This design was run with modified .lib files in place of the original ASAP7 PDK's. Gate delays, capacitances and power were changed (see the excerpt below), so these are not the results of the original ASAP7. The PDK's .lef, .gds and wire RC files are unchanged.

File: config.mk
export PLATFORM = asap7
export DESIGN_NAME = ramp_adc_controller
export DESIGN_NICKNAME = d
export VERILOG_FILES = /design/src/rtl/ramp_adc_pkg.sv /design/src/rtl/edge_detector.sv /design/src/rtl/ramp_adc_controller.sv
export SDC_FILE = /design/constraint.sdc
export NUM_CORES = 1
export LEC_CHECK = 0
export BUFFER_PORTS_ARGS = -buffer_cell BUFx3_ASAP7_75t_R
export CAP_MARGIN = 0
export CORE_UTILIZATION = 55
export CORNER = TC
export CTS_BUF_LIST = BUFx4_ASAP7_75t_R
export DETAILED_ROUTE_END_ITERATION = 10
export PLACE_DENSITY = 0.75
export SYNTH_ARGS = -nofsm -noshare
export SYNTH_HDL_FRONTEND = slang
export SYNTH_HIERARCHICAL = 1
export SYNTH_MINIMUM_KEEP_SIZE = 0
export SYNTH_SLANG_ARGS = --single-unit
export TC_NLDM_LIB_FILES = /design/modified/asap7sc7p5t_AO_RVT_TT_nldm_211120.lib /design/modified/asap7sc7p5t_INVBUF_RVT_TT_nldm_220122.lib /design/modified/asap7sc7p5t_OA_RVT_TT_nldm_211120.lib /design/modified/asap7sc7p5t_SIMPLE_RVT_TT_nldm_211120.lib /design/modified/asap7sc7p5t_SEQ_RVT_TT_nldm_220123.lib
File: constraint.sdc
# times in ps, capacitances in fF
create_clock -name clk -period 1390 [get_ports clk]
set_clock_uncertainty 15 [all_clocks]
set_input_delay 278 -clock clk [delete_from_list [all_inputs] [get_ports clk]]
set_output_delay 278 -clock clk [all_outputs]
set_load 2 [all_outputs]
File: src/rtl/ramp_adc_pkg.sv
// Shared types and constants for the ramp-compare ADC controller.
// Holds the FSM state encoding, the default result width and a helper
// that gives the number of clk cycles each duty step is held.
package ramp_adc_pkg;

  localparam int DEFAULT_DATA_W = 8;

  typedef enum logic [1:0] {
    IDLE = 2'd0,
    RAMP = 2'd1,
    DONE = 2'd2
  } adc_state_t;

  // Cycles per duty step: SETTLE_PERIODS full PWM periods of 2**DATA_W clocks.
  function automatic int step_len(input int data_w, input int settle_periods);
    return settle_periods * (2 ** data_w);
  endfunction

endpackage

File: src/rtl/edge_detector.sv
// Single-bit edge detector with a synchronous active-high reset.
// FALLING=1 flags 1->0 transitions, FALLING=0 flags 0->1 transitions.
// The pulse is combinational from the delayed copy and the live input,
// so it is high during the cycle right after din changes.
module edge_detector #(
  parameter bit FALLING = 1'b1
) (
  input  logic clk,
  input  logic reset,
  input  logic din,
  output logic pulse
);

  logic din_d_reg;

  // Delay line; resets to the idle level so no edge is reported out of reset.
  always_ff @(posedge clk) begin
    if (reset) begin
      din_d_reg <= FALLING;
    end else begin
      din_d_reg <= din;
    end
  end

  assign pulse = FALLING ? (din_d_reg & ~din) : (~din_d_reg & din);

endmodule

File: src/rtl/ramp_adc_controller.sv
// Ramp-compare ADC sequencer. Steps a PWM duty from 0 to full scale, samples
// the synchronized comparator only at the end of each settled step, and
// captures the duty code at which the comparator falls. The result is
// offered on a valid/ready interface.
// Optional macro RAMP_ADC_CONT_MODE_EN: after each accepted result a new
// conversion starts immediately, without waiting for another start pulse.
module ramp_adc_controller
  import ramp_adc_pkg::*;
#(
  parameter int DATA_W         = DEFAULT_DATA_W,
  parameter int SETTLE_PERIODS = 4,
  parameter int SYNC_STAGES    = 2
) (
  input  logic              clk,
  input  logic              reset_n,
  input  logic              start,
  input  logic              cmp_in,
  output logic              pwm_out,
  output logic              busy,
  output logic [DATA_W-1:0] data_out,
  output logic              over_range,
  output logic              data_valid,
  input  logic              data_ready
);

  localparam int                PW          = (SETTLE_PERIODS > 1) ? $clog2(SETTLE_PERIODS) : 1;
  localparam logic [DATA_W-1:0] FULL        = {DATA_W{1'b1}};
  localparam logic [PW-1:0]     LAST_PERIOD = PW'(SETTLE_PERIODS - 1);

  adc_state_t         state_reg;
  logic [SYNC_STAGES-1:0] sync_reg;
  logic [DATA_W-1:0]  pwm_cnt_reg;
  logic [PW-1:0]      period_cnt_reg;
  logic [DATA_W-1:0]  duty_reg;
  logic [DATA_W-1:0]  step_duty_reg;
  logic               last_step_reg;
  logic               cmp_q_reg;
  logic               cmp_sync;
  logic               trip;
  logic               step_end;

  // Comparator synchronizer; idles high (ramp below input).
  always_ff @(posedge clk) begin
    if (!reset_n) begin
      sync_reg <= {SYNC_STAGES{1'b1}};
    end else begin
      sync_reg <= {sync_reg[SYNC_STAGES-2:0], cmp_in};
    end
  end

  assign cmp_sync = sync_reg[SYNC_STAGES-1];
  assign step_end = (state_reg == RAMP) && (pwm_cnt_reg == FULL) &&
                    (period_cnt_reg == LAST_PERIOD);

  // Trip pulse: the sampled comparator fell at the last step end.
  edge_detector #(
    .FALLING(1'b1)
  ) u_trip_edge (
    .clk  (clk),
    .reset(~reset_n),
    .din  (cmp_q_reg),
    .pulse(trip)
  );

  // Conversion FSM with counters, duty stepping and registered outputs.
  always_ff @(posedge clk) begin
    if (!reset_n) begin
      state_reg      <= IDLE;
      pwm_cnt_reg    <= '0;
      period_cnt_reg <= '0;
      duty_reg       <= '0;
      step_duty_reg  <= '0;
      last_step_reg  <= 1'b0;
      cmp_q_reg      <= 1'b1;
      pwm_out        <= 1'b0;
      busy           <= 1'b0;
      data_out       <= '0;
      over_range     <= 1'b0;
      data_valid     <= 1'b0;
    end else begin
      case (state_reg)
        IDLE: begin
          pwm_out <= 1'b0;
          if (start) begin
            duty_reg       <= '0;
            pwm_cnt_reg    <= '0;
            period_cnt_reg <= '0;
            last_step_reg  <= 1'b0;
            cmp_q_reg      <= 1'b1;
            busy           <= 1'b1;
            state_reg      <= RAMP;
          end
        end
        RAMP: begin
          pwm_cnt_reg <= pwm_cnt_reg + 1'b1;
          pwm_out     <= (pwm_cnt_reg < duty_reg);
          if (pwm_cnt_reg == FULL) begin
            period_cnt_reg <= period_cnt_reg + 1'b1;
          end
          if (trip) begin
            // Report the duty that was held while the comparator was sampled.
            data_out   <= step_duty_reg;
            over_range <= 1'b0;
            data_valid <= 1'b1;
            pwm_out    <= 1'b0;
            state_reg  <= DONE;
          end else if (last_step_reg) begin
            // Full-scale step sampled without a trip: input above range.
            data_out   <= FULL;
            over_range <= 1'b1;
            data_valid <= 1'b1;
            pwm_out    <= 1'b0;
            state_reg  <= DONE;
          end else if (step_end) begin
            cmp_q_reg      <= cmp_sync;
            step_duty_reg  <= duty_reg;
            period_cnt_reg <= '0;
            if (duty_reg == FULL) begin
              last_step_reg <= 1'b1;
            end else begin
              duty_reg <= duty_reg + 1'b1;
            end
          end
        end
        DONE: begin
          pwm_out <= 1'b0;
          if (data_ready) begin
            data_valid <= 1'b0;
`ifdef RAMP_ADC_CONT_MODE_EN
            duty_reg       <= '0;
            pwm_cnt_reg    <= '0;
            period_cnt_reg <= '0;
            last_step_reg  <= 1'b0;
            cmp_q_reg      <= 1'b1;
            state_reg      <= RAMP;
`else
            busy      <= 1'b0;
            state_reg <= IDLE;
`endif
          end
        end
        default: begin
          state_reg <= IDLE;
        end
      endcase
    end
  end

endmodule

File: asap7_excerpts/config.mk
# From asap7/config.mk (excerpt)
# A value set with ?= is a default, which the design's own settings replace.
export DONT_USE_CELLS          = *x1p*_ASAP7* *xp*_ASAP7*
export DONT_USE_CELLS          += SDF* ICG*
export IO_PLACER_H             ?= M4
export IO_PLACER_V             ?= M5
export PLACE_DENSITY ?= 0.60
export MIN_ROUTING_LAYER       ?= M2
export MIN_CLK_ROUTING_LAYER   ?= M4
export MAX_ROUTING_LAYER       ?= M7
File: asap7_excerpts/tech.lef
# From asap7/lef/asap7_tech_1x_201209.lef (excerpt)
LAYER M2
  TYPE ROUTING ;
  DIRECTION HORIZONTAL ;
  WIDTH 0.018 ;
  PITCH 0.045 0.036 ;
END M2
LAYER M3
  TYPE ROUTING ;
  DIRECTION VERTICAL ;
  PITCH 0.036 ;
  WIDTH 0.018 ;
END M3
LAYER M4
  TYPE ROUTING ;
  DIRECTION HORIZONTAL ;
  PITCH 0.048 ;
  WIDTH 0.024 ;
END M4
LAYER M5
  TYPE ROUTING ;
  DIRECTION VERTICAL ;
  PITCH 0.048 ;
  WIDTH 0.024 ;
END M5
LAYER M6
  TYPE ROUTING ;
  DIRECTION HORIZONTAL ;
  PITCH 0.064 ;
  WIDTH 0.032 ;
END M6
LAYER M7
  TYPE ROUTING ;
  DIRECTION VERTICAL ;
  PITCH 0.064 ;
  WIDTH 0.032 ;
  TYPE ROUTING ;
  DIRECTION VERTICAL ;
END M7
# From asap7/lef/asap7sc7p5t_28_R_1x_220121a.lef (excerpt)
SITE asap7sc7p5t
  CLASS CORE ;
  SIZE 0.054 BY 0.270 ;
END asap7sc7p5t
File: asap7_excerpts/setRC.tcl
# From asap7/setRC.tcl (excerpt)
# Resistance in kohm and capacitance in fF, per um of wire. Final timing uses extracted values instead.
set_layer_rc -layer M2 -resistance 4.62311E-02 -capacitance 1.84542E-01
set_layer_rc -layer M3 -resistance 3.63251E-02 -capacitance 1.53955E-01
set_layer_rc -layer M4 -resistance 2.03083E-02 -capacitance 1.89434E-01
set_layer_rc -layer M5 -resistance 1.93005E-02 -capacitance 1.71593E-01
set_layer_rc -layer M6 -resistance 1.18619E-02 -capacitance 1.76146E-01
set_layer_rc -layer M7 -resistance 1.25311E-02 -capacitance 1.47030E-01
set_wire_rc -signal -resistance 3.23151E-02 -capacitance 1.73323E-01
set_wire_rc -clock -resistance 5.13971E-02 -capacitance 1.44549E-01
File: asap7_excerpts/modified/cells.lib
/* Modified .lib (not the original ASAP7 values) */
/* Excerpt of the modified library that the flow read. It holds, for a selection of cell families,
   the type with the most total area after synthesis (run 1). It also covers part of the worst setup
   path after layout (run 1). Some of that path's arcs have their delay table, with only the index
   points near the path's slews and loads. Where several tables fit an arc's edges, the slowest sets
   its delay; tables that set no delay on this path are left out. The other tables are samples, cut
   to their first index points. Units and nominal conditions, the same in each file, are given once.
   Other cells, attributes and tables are omitted. */
/* /design/modified/asap7sc7p5t_AO_RVT_TT_nldm_211120.lib (modified) */
library (asap7sc7p5t_AO_RVT_TT_nldm_211120) {
  delay_model : table_lookup;
  capacitive_load_unit (1,ff);
  leakage_power_unit : "1pW";
  time_unit : "1ps";
  voltage_unit : "1V";
  input_threshold_pct_fall : 50;
  input_threshold_pct_rise : 50;
  nom_voltage : 0.7;
  output_threshold_pct_fall : 50;
  output_threshold_pct_rise : 50;
  slew_lower_threshold_pct_fall : 10;
  slew_lower_threshold_pct_rise : 10;
  slew_upper_threshold_pct_fall : 90;
  slew_upper_threshold_pct_rise : 90;
  lu_table_template (delay_template_7x7_x1) {
    variable_1 : input_net_transition;
    variable_2 : total_output_net_capacitance;
  }
  power_lut_template (power_template_7x7_x1) {
    variable_1 : input_transition_time;
    variable_2 : total_output_net_capacitance;
  }
  cell (AO21x1_ASAP7_75t_R) {
    area : 0.08748;
    leakage_power () {
      value : 110.413;
    }
    pin (Y) {
      direction : output;
      function : "(A1 * A2) + (B)";
      timing () {
        related_pin : "B";
        timing_sense : positive_unate;
        timing_type : combinational;
        when : "(!A1 * A2)";
        cell_fall (delay_template_7x7_x1) {
          index_1 ("20, 40");
          index_2 ("5.76, 11.52");
          values ( \
            "48.1444, 69.3867", \
            "53.2985, 74.5653" \
          );
        }
      }
      internal_power () {
        related_pin : "B";
        when : "(!A1 * !A2)";
        rise_power (power_template_7x7_x1) {
          index_1 ("5, 10, 20");
          index_2 ("0.72, 1.44");
          values ( \
            "0.0596325, 0.0620243", \
            "0.0571781, 0.0594348", \
            "0.0547732, 0.0566752" \
          );
        }
      }
    }
    pin (A1) {
      direction : input;
      capacitance : 0.683911;
    }
    pin (A2) {
      direction : input;
      capacitance : 0.701125;
    }
    pin (B) {
      direction : input;
      capacitance : 0.702007;
    }
  }
}
/* /design/modified/asap7sc7p5t_INVBUF_RVT_TT_nldm_220122.lib (modified) */
library (asap7sc7p5t_INVBUF_RVT_TT_nldm_211120) {
  lu_table_template (delay_template_7x7_x1) {
    variable_1 : input_net_transition;
    variable_2 : total_output_net_capacitance;
  }
  power_lut_template (power_template_7x7_x1) {
    variable_1 : input_transition_time;
    variable_2 : total_output_net_capacitance;
  }
  cell (BUFx6f_ASAP7_75t_R) {
    area : 0.1458;
    leakage_power () {
      value : 487.034;
    }
    pin (Y) {
      direction : output;
      function : "A";
      timing () {
        related_pin : "A";
        timing_sense : positive_unate;
        timing_type : combinational;
        cell_rise (delay_template_7x7_x1) {
          index_1 ("5, 10, 20");
          index_2 ("2.88, 5.76");
          values ( \
            "23.2085, 27.0344", \
            "25.9434, 29.7615", \
            "31.1663, 34.9689" \
          );
        }
      }
    }
    pin (A) {
      direction : input;
      capacitance : 1.34721;
    }
  }
  cell (INVx1_ASAP7_75t_R) {
    area : 0.04374;
    leakage_power () {
      value : 43.485;
    }
    pin (Y) {
      direction : output;
      function : "!A";
      timing () {
        related_pin : "A";
        timing_sense : negative_unate;
        timing_type : combinational;
        cell_rise (delay_template_7x7_x1) {
          index_1 ("5, 10, 20");
          index_2 ("0.72, 1.44");
          values ( \
            "10.7061, 15.2539", \
            "13.484, 18.0046", \
            "17.9695, 23.6663" \
          );
        }
      }
      internal_power () {
        related_pin : "A";
        rise_power (power_template_7x7_x1) {
          index_1 ("5, 10");
          index_2 ("0.72, 1.44, 2.88");
          values ( \
            "0.0838874, 0.0860823, 0.0875651", \
            "0.0802035, 0.0822742, 0.0829083" \
          );
        }
      }
    }
    pin (A) {
      direction : input;
      capacitance : 0.588932;
    }
  }
}
/* /design/modified/asap7sc7p5t_OA_RVT_TT_nldm_211120.lib (modified) */
library (asap7sc7p5t_OA_RVT_TT_nldm_211120) {
  lu_table_template (delay_template_7x7_x1) {
    variable_1 : input_net_transition;
    variable_2 : total_output_net_capacitance;
  }
  cell (OA211x2_ASAP7_75t_R) {
    area : 0.11664;
    leakage_power () {
      value : 129.926;
    }
    pin (Y) {
      direction : output;
      function : "(A1 * B * C) + (A2 * B * C)";
    }
    pin (A1) {
      direction : input;
      capacitance : 0.546663;
    }
    pin (A2) {
      direction : input;
      capacitance : 0.578937;
    }
    pin (B) {
      direction : input;
      capacitance : 0.441069;
    }
    pin (C) {
      direction : input;
      capacitance : 0.452988;
    }
  }
  cell (OAI21x1_ASAP7_75t_R) {
    area : 0.11664;
    pin (Y) {
      direction : output;
      function : "(!A1 * !A2) + (!B)";
      timing () {
        related_pin : "A1";
        timing_sense : negative_unate;
        timing_type : combinational;
        cell_rise (delay_template_7x7_x1) {
          index_1 ("40, 80");
          index_2 ("0.72, 1.44");
          values ( \
            "31.7738, 38.2879", \
            "41.7955, 50.36" \
          );
        }
      }
    }
    pin (A1) {
      direction : input;
      capacitance : 1.24589;
    }
    pin (A2) {
      direction : input;
      capacitance : 1.0668;
    }
    pin (B) {
      direction : input;
      capacitance : 1.40077;
    }
  }
}
/* /design/modified/asap7sc7p5t_SIMPLE_RVT_TT_nldm_211120.lib (modified) */
library (asap7sc7p5t_SIMPLE_RVT_TT_nldm_211120) {
  lu_table_template (delay_template_7x7_x1) {
    variable_1 : input_net_transition;
    variable_2 : total_output_net_capacitance;
  }
  cell (AND3x1_ASAP7_75t_R) {
    area : 0.08748;
    leakage_power () {
      value : 112.851;
    }
    pin (Y) {
      direction : output;
      function : "(A * B * C)";
    }
    pin (A) {
      direction : input;
      capacitance : 0.631038;
    }
    pin (B) {
      direction : input;
      capacitance : 0.591726;
    }
    pin (C) {
      direction : input;
      capacitance : 0.59095;
    }
  }
  cell (AND3x2_ASAP7_75t_R) {
    area : 0.10206;
    pin (Y) {
      direction : output;
      function : "(A * B * C)";
      timing () {
        related_pin : "B";
        timing_sense : positive_unate;
        timing_type : combinational;
        cell_rise (delay_template_7x7_x1) {
          index_1 ("40, 80");
          index_2 ("1.44, 2.88");
          values ( \
            "51.5304, 57.6251", \
            "61.5324, 67.8679" \
          );
        }
      }
    }
    pin (A) {
      direction : input;
      capacitance : 0.63179;
    }
    pin (B) {
      direction : input;
      capacitance : 0.589361;
    }
    pin (C) {
      direction : input;
      capacitance : 0.625002;
    }
  }
  cell (NAND2x1_ASAP7_75t_R) {
    area : 0.08748;
    leakage_power () {
      value : 82.112;
    }
    pin (Y) {
      direction : output;
      function : "(!A) + (!B)";
      timing () {
        related_pin : "A";
        timing_sense : negative_unate;
        timing_type : combinational;
        cell_rise (delay_template_7x7_x1) {
          index_1 ("5, 10, 20");
          index_2 ("0.72, 1.44, 2.88");
          values ( \
            "13.3865, 17.2103, 24.6684", \
            "15.5993, 19.5487, 26.9819", \
            "20.3184, 24.1933, 31.7186" \
          );
        }
      }
    }
    pin (A) {
      direction : input;
      capacitance : 1.02979;
    }
    pin (B) {
      direction : input;
      capacitance : 1.02994;
    }
  }
  cell (NOR2x1_ASAP7_75t_R) {
    area : 0.08748;
    leakage_power () {
      value : 88.6278;
    }
    pin (Y) {
      direction : output;
      function : "(!A * !B)";
      timing () {
        related_pin : "A";
        timing_sense : negative_unate;
        timing_type : combinational;
        cell_rise (delay_template_7x7_x1) {
          index_1 ("5, 10");
          index_2 ("0.72, 1.44");
          values ( \
            "12.9146, 16.8187", \
            "15.0069, 18.9418" \
          );
        }
      }
    }
    pin (A) {
      direction : input;
      capacitance : 1.0314;
    }
    pin (B) {
      direction : input;
      capacitance : 1.0477;
    }
  }
  cell (OR3x1_ASAP7_75t_R) {
    area : 0.08748;
    leakage_power () {
      value : 117.556;
    }
    pin (Y) {
      direction : output;
      function : "(A) + (B) + (C)";
    }
    pin (A) {
      direction : input;
      capacitance : 0.65066;
    }
    pin (B) {
      direction : input;
      capacitance : 0.608368;
    }
    pin (C) {
      direction : input;
      capacitance : 0.608683;
    }
  }
  cell (OR4x1_ASAP7_75t_R) {
    area : 0.10206;
    pin (Y) {
      direction : output;
      function : "(A) + (B) + (C) + (D)";
      timing () {
        related_pin : "C";
        timing_sense : positive_unate;
        timing_type : combinational;
        cell_fall (delay_template_7x7_x1) {
          index_1 ("40, 80");
          index_2 ("5.76, 11.52");
          values ( \
            "94.9269, 123.943", \
            "104.779, 133.944" \
          );
        }
      }
    }
    pin (A) {
      direction : input;
      capacitance : 0.655793;
    }
    pin (B) {
      direction : input;
      capacitance : 0.60704;
    }
    pin (C) {
      direction : input;
      capacitance : 0.602555;
    }
    pin (D) {
      direction : input;
      capacitance : 0.623955;
    }
  }
  cell (OR5x2_ASAP7_75t_R) {
    area : 0.13122;
    pin (Y) {
      direction : output;
      function : "(A) + (B) + (C) + (D) + (E)";
      timing () {
        related_pin : "D";
        timing_sense : positive_unate;
        timing_type : combinational;
        cell_fall (delay_template_7x7_x1) {
          index_1 ("40, 80");
          index_2 ("2.88, 5.76, 11.52");
          values ( \
            "98.2798, 110.266, 129.3", \
            "107.228, 119.221, 138.357" \
          );
        }
      }
    }
    pin (A) {
      direction : input;
      capacitance : 0.568816;
    }
    pin (B) {
      direction : input;
      capacitance : 0.516426;
    }
    pin (C) {
      direction : input;
      capacitance : 0.514397;
    }
    pin (D) {
      direction : input;
      capacitance : 0.516067;
    }
    pin (E) {
      direction : input;
      capacitance : 0.556812;
    }
  }
}
/* /design/modified/asap7sc7p5t_SEQ_RVT_TT_nldm_220123.lib (modified) */
library (asap7sc7p5t_SEQ_RVT_TT_nldm_220123) {
  lu_table_template (delay_template_7x7) {
    variable_1 : input_net_transition;
    variable_2 : total_output_net_capacitance;
  }
  power_lut_template (passive_power_template_7x1) {
    variable_1 : input_transition_time;
  }
  cell (DFFHQNx1_ASAP7_75t_R) {
    area : 0.2916;
    leakage_power () {
      value : 218.25;
    }
    pin (QN) {
      direction : output;
      function : "IQN";
      timing () {
        related_pin : "CLK";
        timing_sense : non_unate;
        timing_type : rising_edge;
        cell_fall (delay_template_7x7) {
          index_1 ("40, 80");
          index_2 ("5.76, 11.52");
          values ( \
            "88.5751, 110.876", \
            "96.9437, 119.235" \
          );
        }
      }
    }
    pin (CLK) {
      direction : input;
      capacitance : 0.541199;
      internal_power () {
        when : "(!D * !QN)";
        fall_power (passive_power_template_7x1) {
          index_1 ("5, 10");
          values ( \
            "0.390209, 0.387875" \
          );
        }
      }
    }
    pin (D) {
      direction : input;
      capacitance : 0.637057;
    }
    ff (IQN,IQNN) {
      clocked_on : "CLK";
      next_state : "!D";
    }
  }
}
(results with the modified .lib)
# The excerpt's cells in the synthesized netlist (run 1)
# synth_cell_usage
cell	count	area_um2
DFFHQNx1	45	13.122
INVx1	50	2.187
AO21x1	19	1.662
OR3x1	19	1.662
OA211x2	12	1.400
AND3x1	12	1.050
BUFx6f	6	0.875
OAI21x1	7	0.816
NOR2x1	9	0.787
NAND2x1	7	0.612
OR4x1	3	0.306
AND3x2	2	0.204
OR5x2	1	0.131
other types (19)	65	7.523
total	257	32.338

# Cell delays on the worst setup path of the routed design (run 1)
# Loads are pin plus wire capacitance. Wire resistance can move a delay away from a plain table lookup.
# layout_launch
kind	register to register
launch_clk_at_ps	95.6
# layout_path_arcs
cell	pins	edges	wire_delay_in_ps	input_transition_ps	output_load_fF	cell_delay_ps	t_out_ps
DFFHQNx1	CLK -> QN	rise -> fall	0.0	43.1	7.96	97.3	192.9
OR5x2	D -> Y	fall -> fall	0.9	75.9	5.63	117.4	311.2
OR4x1	C -> Y	fall -> fall	0.8	54.0	8.61	111.2	423.2
AO221x2	A2 -> Y	fall -> fall	2.2	104.4	5.62	71.6	497.1
AO21x1	B -> Y	fall -> fall	1.1	35.3	9.12	63.3	561.4
OAI21x1	A1 -> Y	fall -> rise	1.4	79.5	0.63	40.6	603.4
AND3x2	B -> Y	rise -> rise	0.0	45.2	0.68	49.6	653.1
# layout_path_end
arrival_time_ps	653.1
required_ps	1453.7
path_slack_ps	800.6

(results with the modified .lib)
==> impl_metrics.json, run 1 <==
{
  "status": "completed",
  "multiInputGateArea_um2": 15.4,
  "areaGrowthSynthToFinish_pct": 7.08,
  "top_usage_layer": "M2",
  "start_util": 0.562,
  "whs_ps": 38.1,
  "period_minus_slack_ps": 589,
  "hp-class": "reg2reg",
  "crit_path_start_kind": "register",
  "vias": 2142,
  "leakagePower_nw": 30.7,
  "crit_family": "simple AND/OR/NAND/NOR gates",
  "postCtsSetupRepairBufs": 0,
  "maxCapViolCount": 0,
  "netlist_top_cells_area": "DFFHQNx1 (41%), INVx1 (6.8%), AO21x1 (5.1%), OR3x1 (5.1%), OA211x2 (4.3%)",
  "setup-tns-final_ps": 0,
  "std_cell_rows": 28,
  "die_x_um": 9.67,
  "use_m2": 0.165,
  "yosysWarnings": 33,
  "drt-initial-drc-count": 53,
  "m3_usage": 0.143,
  "grt_pass1_wl_um": 862,
  "final-hold-violation-count": 0,
  "syn-cell-area_um2": 32.3,
  "yosys-top-cells-count": "INVx1 (50), DFFHQNx1 (45), AO21x1 (19), OR3x1 (19)",
  "p_total_uw": 51.5,
  "async_flop_share": 0,
  "grt_max_degree": 33,
  "yosysMostFrequentCell": "INVx1",
  "crit_chain": "OR5x2 > OR4x1 > AO221x2 > AO21x1 > OAI21x1 > AND3x2",
  "viasPerCell": 6.63,
  "tightest_slew_ps": 163,
  "synth-seq-area-share": 0.406,
  "cts.repair.resized": 0,
  "cts_sinks": 45,
  "wl_per_cell_um": 1.53,
  "max_slew_margin": 0.490,
  "fin_nets": 271,
  "synth_nets": 262,
  "path_clk_slew_ps": 43,
  "p_per_area_nw_per_um2": 1490,
  "path_max_fanout": 10,
  "hpwl_um": 361,
  "yosysTopAreaCell": "DFFHQNx1",
  "synth.distinct_cells": 32,
  "clockBufferDepth": 2,
  "syn_area_per_cell_um2": 0.126,
  "cts_buffers": 5,
  "vdd_drop_max_uv": 467,
  "dr.pass1.iters": 3,
  "cp_data_arrival_time_ps": 653,
  "num_io_pins": 17,
  "rsz0062_at_grt": "false",
  "m4_usage": 0.0254,
  "slew_viol_final": 0,
  "setup_viol": 0,
  "endpoint_kind": "register",
  "overflow": 0,
  "r2r_setup_slack_ps": 801,
  "gp_congestion": 0.502,
  "drive_gt1_frac": 0.240,
  "critPathKind": "reg2reg",
  "htree_levels": 2,
  "cp_slowest_stage_delay_ps": 117,
  "core-area_um2": 57.6,
  "gr-usage-all-layers": 0.0723,
  "cts_hold_buf": 0,
  "postRouteAntennaNets": 0,
  "nFillCells": 309,
  "grt_pass1_vias": 1984,
  "fin_crit_sh": 0.424,
  "syn_inst": 257,
  "cp.required_ps": 1454,
  "regArea_um2": 13.1,
  "synth-seq-cells": 45,
  "diodes": 0,
  "port_buffers": 16,
  "drt-total-wl_um": 495,
  "die_height_um": 9.67,
  "die_area_um2": 93.5,
  "cts_tree": "done",
  "synth_top_area_frac": 0.406,
  "path_buf_inv": 0,
  "cts-root-buf": "BUFx4",
  "crit_slowest_cell": "OR5x2",
  "fmax_ghz": 1.70,
  "synthFlopType": "DFFHQNx1",
  "clkLatencyLatePin_ps": 96,
  "drc": 0
}
==> power breakdown <==
group	switching, mW	internal [mW]
clock network	0.0133	0.00442
logic	0.00483	0.00197
registers	0.000689	0.0263
==> path summary, 6_finish.rpt <==
kind,from,to,cells past startpoint
hold / removal,sync_reg[0],sync_reg[1],1
setup / recovery,pwm_cnt_reg[2],duty_reg[5],6
setup reg to reg,pwm_cnt_reg[2],duty_reg[5],6
hold reg to reg,sync_reg[0],sync_reg[1],1
==> per-layer routing <==
layer | up-vias | wire [um]
M4 | 12 | 36
M2 | 1159 | 208
M5 | 0 | 9
M6 | 0 | 0
M3 | 73 | 242
M1 | 898 | -
M7 | - | 0
==> placed cells by master (no fill, tap or decap), drive strengths merged <==
| master | synthesis | routed |
|---|---|---|
| AO22 | 2 | 2 |
| OR5 | 1 | 1 |
| AO32 | 3 | 3 |
| OAI22 | 3 | 3 |
| AO221 | 9 | 9 |
| AND4 | 2 | 2 |
| AOI211 | 5 | 5 |
| OA211 | 12 | 12 |
| AO33 | 1 | 1 |
| AND3 | 14 | 14 |
| OAI21 | 7 | 7 |
| OA21 | 8 | 8 |
| AND5 | 1 | 1 |
| NOR2 | 10 | 10 |
| AO21 | 19 | 19 |
| AOI21 | 5 | 5 |
| BUF | 15 | 22 |
| OR4 | 3 | 3 |
| AND2 | 6 | 6 |
| DFFHQN | 45 | 45 |
| OR2 | 7 | 7 |
| OR3 | 19 | 19 |
| NAND2 | 7 | 7 |
| AOI22 | 2 | 2 |
| INV | 51 | 54 |
==> cell families (layout without fill, tap and decap cells) <==
kind of cell | Yosys count | in the layout | synth area share
AND/OR/NAND/NOR | 70 | 70 | 0.200
flip-flops | 45 | 45 | 0.406
AO/OA/AOI/OAI | 76 | 76 | 0.277
buffers and inverters | 66 | 76 | 0.117
==> stage by stage <==
step	cell area [um^2]	worst slack, ps	utilization	cells
after CTS	34.6	805	0.602	323
after detailed placement	33.9	731	0.589	315
final	34.6	801	0.602	323
after global routing	34.6	789	0.602	323
after floorplan	32.3	833	-	257
after global placement	33.9	737	0.589	315
==> final cells by class <==
type	count	share of cell area
well taps	56	0.0472
inverters	51	0.0648
multi-input cells	146	0.446
clock inverters	3	0.00547
clock buffers	5	0.0147
repair buffers	17	0.0429
flip-flops and latches	45	0.379
(Power assumes the default switching activity.)
==> run 2: changes to the inputs <==
- clock period: 1390 -> 617 ps (I/O delays scaled with it)
(results with the modified .lib)
==> run 2 against run 1 <==
  * Sequential power grew 120%
  * Register-to-register slack lost 710 ps
  * Clock power grew 140%
  * Non-clock buffer count grew 3
  * Flip-flop and latch count is the same
  * Critical path type unchanged
==> impl_metrics.json, run 2 (synthesis gave the netlist of run 1 again) <==
{
  "status": "completed",
  "max_slew_margin": 0.504,
  "reg2regPathDepth": 6,
  "setup_viol": 0,
  "tightest_slew_ps": 159,
  "fin_crit_sh": 0.850,
  "timing.final.ws_setup_ps": 92.3,
  "die_area_um2": 93.5,
  "regArea_um2": 13.1,
  "p_per_area_nw_per_um2": 3410,
  "leakagePower_nw": 31.4,
  "setup-tns-final_ps": 0,
  "overflow": 0,
  "die_height_um": 9.67,
  "rsz0062_at_grt": "false",
  "period_minus_slack_ps": 525,
  "wl_per_cell_um": 1.56,
  "fin_nets": 274,
  "port_buffers": 16,
  "vdd_drop_max_uv": 1180,
  "clkLatencyLatePin_ps": 98,
  "cts_hold_buf": 0,
  "postRouteAntennaNets": 0,
  "areaGrowthSynthToFinish_pct": 8.07,
  "dr.pass1.iters": 2,
  "timing.rr.end": "duty_reg[5]",
  "clockBufferDepth": 2,
  "m3_usage": 0.148,
  "final_cell_mix": "INVx1 (50), DFFHQNx1 (45), BUFx3 (20), OR3x1 (19), AO21x1 (19)",
  "hpwl_um": 370,
  "diodes": 0,
  "nFillCells": 316,
  "endpoint_kind": "register",
  "drive_gt1_frac": 0.252,
  "drt-initial-drc-count": 65,
  "multiInputGateArea_um2": 15.4,
  "start_util": 0.562,
  "cts_tree": "done",
  "critPathKind": "reg2reg",
  "hp-start": "sync_reg[0]",
  "die_x_um": 9.67,
  "min_path_cells": 1,
  "pre_cts_slack_ps": 97.9,
  "hold_end": "sync_reg[1]",
  "cts.repair.resized": 0,
  "path_clk_slew_ps": 46,
  "gp_congestion": 0.526,
  "htree_levels": 2,
  "cts_sinks": 45,
  "core-area_um2": 57.6,
  "hp-class": "reg2reg",
  "path_max_fanout": 8,
  "gr-usage-all-layers": 0.0721,
  "cp.required_ps": 686,
  "final_common_cell": "INVx1",
  "grt_pass1_wl_um": 849,
  "grt_pass1_vias": 1974,
  "cts-root-buf": "BUFx4",
  "vias": 2159,
  "postCtsSetupRepairBufs": 0,
  "fmax_ghz": 1.91,
  "std_cell_rows": 28,
  "r2r_setup_slack_ps": 92,
  "grt_max_degree": 32,
  "r2r-start": "pwm_cnt_reg[2]",
  "slew_viol_final": 0,
  "m4_usage": 0.0227,
  "drc": 0,
  "viasPerCell": 6.62,
  "cts_buffers": 5,
  "cp_data_arrival_time_ps": 594,
  "top_usage_layer": "M2",
  "maxCapViolCount": 0,
  "drt-total-wl_um": 507,
  "final-hold-violation-count": 0,
  "num_io_pins": 17,
  "use_m2": 0.155,
  "crit_path_start_kind": "register"
}
## run 2: cell types whose count changed in the layout (fill, tap and decap cells not counted)
cell / delta
INVx3: -2
INVx2: +1
INVx1: -1
INVx5: +1
INVx4: +1
BUFx3: +3
## run 2: cell type report
class / instances / area share
multi-input cells: 146 / 0.442
flip-flops and latches: 45 / 0.375
inverters: 51 / 0.0642
repair buffers: 20 / 0.0501
well taps: 56 / 0.0467
clock buffers: 5 / 0.0146
clock inverters: 3 / 0.00709
## run 2: worst max-delay path by stage
stage	start	to	slack [ps]	depth (start not counted)
6_report	pwm_cnt_reg[2]	duty_reg[5]	92	6
5_1_grt	pwm_cnt_reg[2]	duty_reg[5]	83	6
4_1_cts	pwm_cnt_reg[2]	duty_reg[5]	95	6
3_5_place_dp	pwm_cnt_reg[2]	duty_reg[5]	98	6
3_3_place_gp	pwm_cnt_reg[2]	duty_reg[5]	104	6
2_1_floorplan	pwm_cnt_reg[2]	duty_reg[5]	81	9
## run 2: layer usage
metal  part of all wire  vias to the layer above  wire length (um)
M7                    0                        -                 0
M6                    0                        0                 0
M5                0.022                        0                11
M4                0.077                       13                39
M3                 0.49                      114               248
M2                 0.41                     1128               208
M1                    -                      904                 -
## run 2: critical path, cell delays in order (launching register included)
cell and delay, ps:
DFFHQNx1 96, OR5x2 115, OR4x1 75, AO221x2 58, AO21x1 61, OAI21x1 40, AND3x2 50
## run 2: power by group
part | internal (mW) | switching (mW)
registers | 0.0592 | 0.00149
logic | 0.00452 | 0.0111
clock network | 0.0104 | 0.0325
total | 0.0741 | 0.0451
## run 2: stage by stage
| stage | instances | total power [mW] | util | area (um^2) | hold WS (ps) |
|---|---|---|---|---|---|
| final | 326 | 0.119 | 0.607 | 34.9 | 38.4 |
| after global routing | 326 | 0.123 | 0.607 | 34.9 | 38.8 |
| after CTS | 326 | 0.120 | 0.607 | 34.9 | 38.5 |
| after detailed placement | 318 | 0.0789 | 0.594 | 34.2 | 39.1 |
| after global placement | 318 | 0.0789 | 0.594 | 34.2 | 38.0 |
| after floorplan | 257 | 0.0773 | - | 32.3 | 37.9 |
==> run 3: changes to the inputs <==
- RECOVER_POWER: default -> 100
- SKIP_LAST_GASP: default -> 1
- clock period: 617 -> 670 ps (I/O delays scaled with it)
(results with the modified .lib)
==> run 3 against run 2 <==
  * Via count fell by 0.37%
  * Critical endpoint unchanged
  * First-iteration DRC count fell by 48%
  * Flip-flop and latch count did not move
  * Clock power fell by 14%
  * Combinational power fell by 10%
  * Count of clock-buffer cells in the layout did not move
  * Routed wire length rose by 0.79%
  * Critical path type unchanged
  * Highest routed layer unchanged
  * Sequential share of layout area rose by 0.56 points
  * Final cell count fell by 0.92%
==> impl_metrics.json, run 3 (synthesis gave the netlist of run 1 again) <==
{
  "status": "completed",
  "regArea_um2": 13.1,
  "max_slew_margin": 0.453,
  "areaGrowthSynthToFinish_pct": 6.49,
  "gp_congestion": 0.510,
  "period_minus_slack_ps": 578,
  "cp_data_arrival_time_ps": 644,
  "num_io_pins": 17,
  "vdd_drop_max_uv": 1110,
  "leakagePower_nw": 29.7,
  "slew_viol_final": 0,
  "p_total_uw": 107,
  "grt_pass1_wl_um": 859,
  "maxCapViolCount": 0,
  "multiInputGateArea_um2": 15.4,
  "vias": 2151,
  "cts_sinks": 45,
  "final-hold-violation-count": 0,
  "setup_viol": 0,
  "clkLatencyLatePin_ps": 96,
  "drc": 0,
  "postRouteAntennaNets": 0,
  "path_clk_slew_ps": 43,
  "diodes": 0,
  "viasPerCell": 6.66,
  "fmax_ghz": 1.73,
  "core-area_um2": 57.6,
  "drive_gt1_frac": 0.236,
  "die_height_um": 9.67,
  "cts_tree": "done",
  "cts-root-buf": "BUFx4",
  "setup-tns-final_ps": 0,
  "dr.pass1.iters": 3,
  "crit_path_start_kind": "register",
  "cts_hold_buf": 0,
  "fin_crit_sh": 0.863,
  "nFillCells": 334,
  "drt-initial-drc-count": 34,
  "die_area_um2": 93.5,
  "start_util": 0.562,
  "clockBufferDepth": 2,
  "postCtsSetupRepairBufs": 0,
  "gr-usage-all-layers": 0.0739,
  "port_buffers": 16,
  "endpoint_kind": "register",
  "cts_buffers": 5,
  "overflow": 0,
  "final_cell_mix": "INVx1 (51), DFFHQNx1 (45), OR3x1 (19), AO21x1 (19), BUFx2 (15)",
  "p_per_area_nw_per_um2": 3100,
  "grt_max_degree": 32,
  "cp.required_ps": 735,
  "hpwl_um": 365,
  "critPathKind": "reg2reg",
  "std_cell_rows": 28,
  "final_common_cell": "INVx1",
  "hp-class": "reg2reg",
  "rsz0062_at_grt": "false",
  "grt_pass1_vias": 1946,
  "drt-total-wl_um": 511,
  "cts.repair.resized": 0,
  "die_x_um": 9.67,
  "fin_nets": 272,
  "htree_levels": 2,
  "tightest_slew_ps": 175,
  "path_max_fanout": 10,
  "wl_per_cell_um": 1.58
}
run 3: worst max-delay path, stage by stage (launching register included):
cell,delay (ps)
DFFHQNx1,96
OR5x2,115
OR4x1,107
AO221x1,70
AO21x1,66
OAI21x1,41
AND3x2,50
run 3: area by class of cell:
type,count,share of cell area
inverter,51,0.0648
clock inverter,2,0.00466
tap,56,0.0474
sequential,45,0.381
timing repair buffer,18,0.0394
clock buffer,5,0.0148
multi-input combinational,146,0.448
run 3: final timing paths:
| check | start | slack, ps | depth (start not counted) | end |
|---|---|---|---|---|
| worst max-delay path | pwm_cnt_reg[2] | 92 | 6 | duty_reg[5] |
| worst min-delay path | sync_reg[0] | 37 | 1 | sync_reg[1] |
| worst max register to register | pwm_cnt_reg[2] | 92 | 6 | duty_reg[5] |
| worst min register to register | sync_reg[0] | 37 | 1 | sync_reg[1] |
run 3: through the flow:
step           utilization  setup slack [ps]  hold slack [ps]  instances  cell area, um^2
2_1_floorplan            -               134             37.9        257             32.3
3_3_place_gp         0.591               111             38.0        316             34.0
3_5_place_dp         0.591               106             38.7        316             34.0
4_1_cts              0.603               101             37.7        323             34.7
5_1_grt              0.598              80.8             40.4        323             34.4
6_report             0.598              91.6             37.4        323             34.4
run 3: report_power, final:
part           internal, mW  leakage, nW  switching (mW)  total [mW]
Sequential           0.0545         9.37         0.00135      0.0558
Combinational       0.00399         19.5          0.0101      0.0141
Clock               0.00907        0.862          0.0278      0.0369
run 3: routing by layer:
metal | track usage | vias up | routed length, um
M6 | 0 | 0 | 0
M4 | 0.0240 | 15 | 46
M5 | 0.0208 | 0 | 9
M3 | 0.143 | 95 | 242
M1 | - | 899 | -
M2 | 0.172 | 1142 | 213
M7 | 0 | - | 0
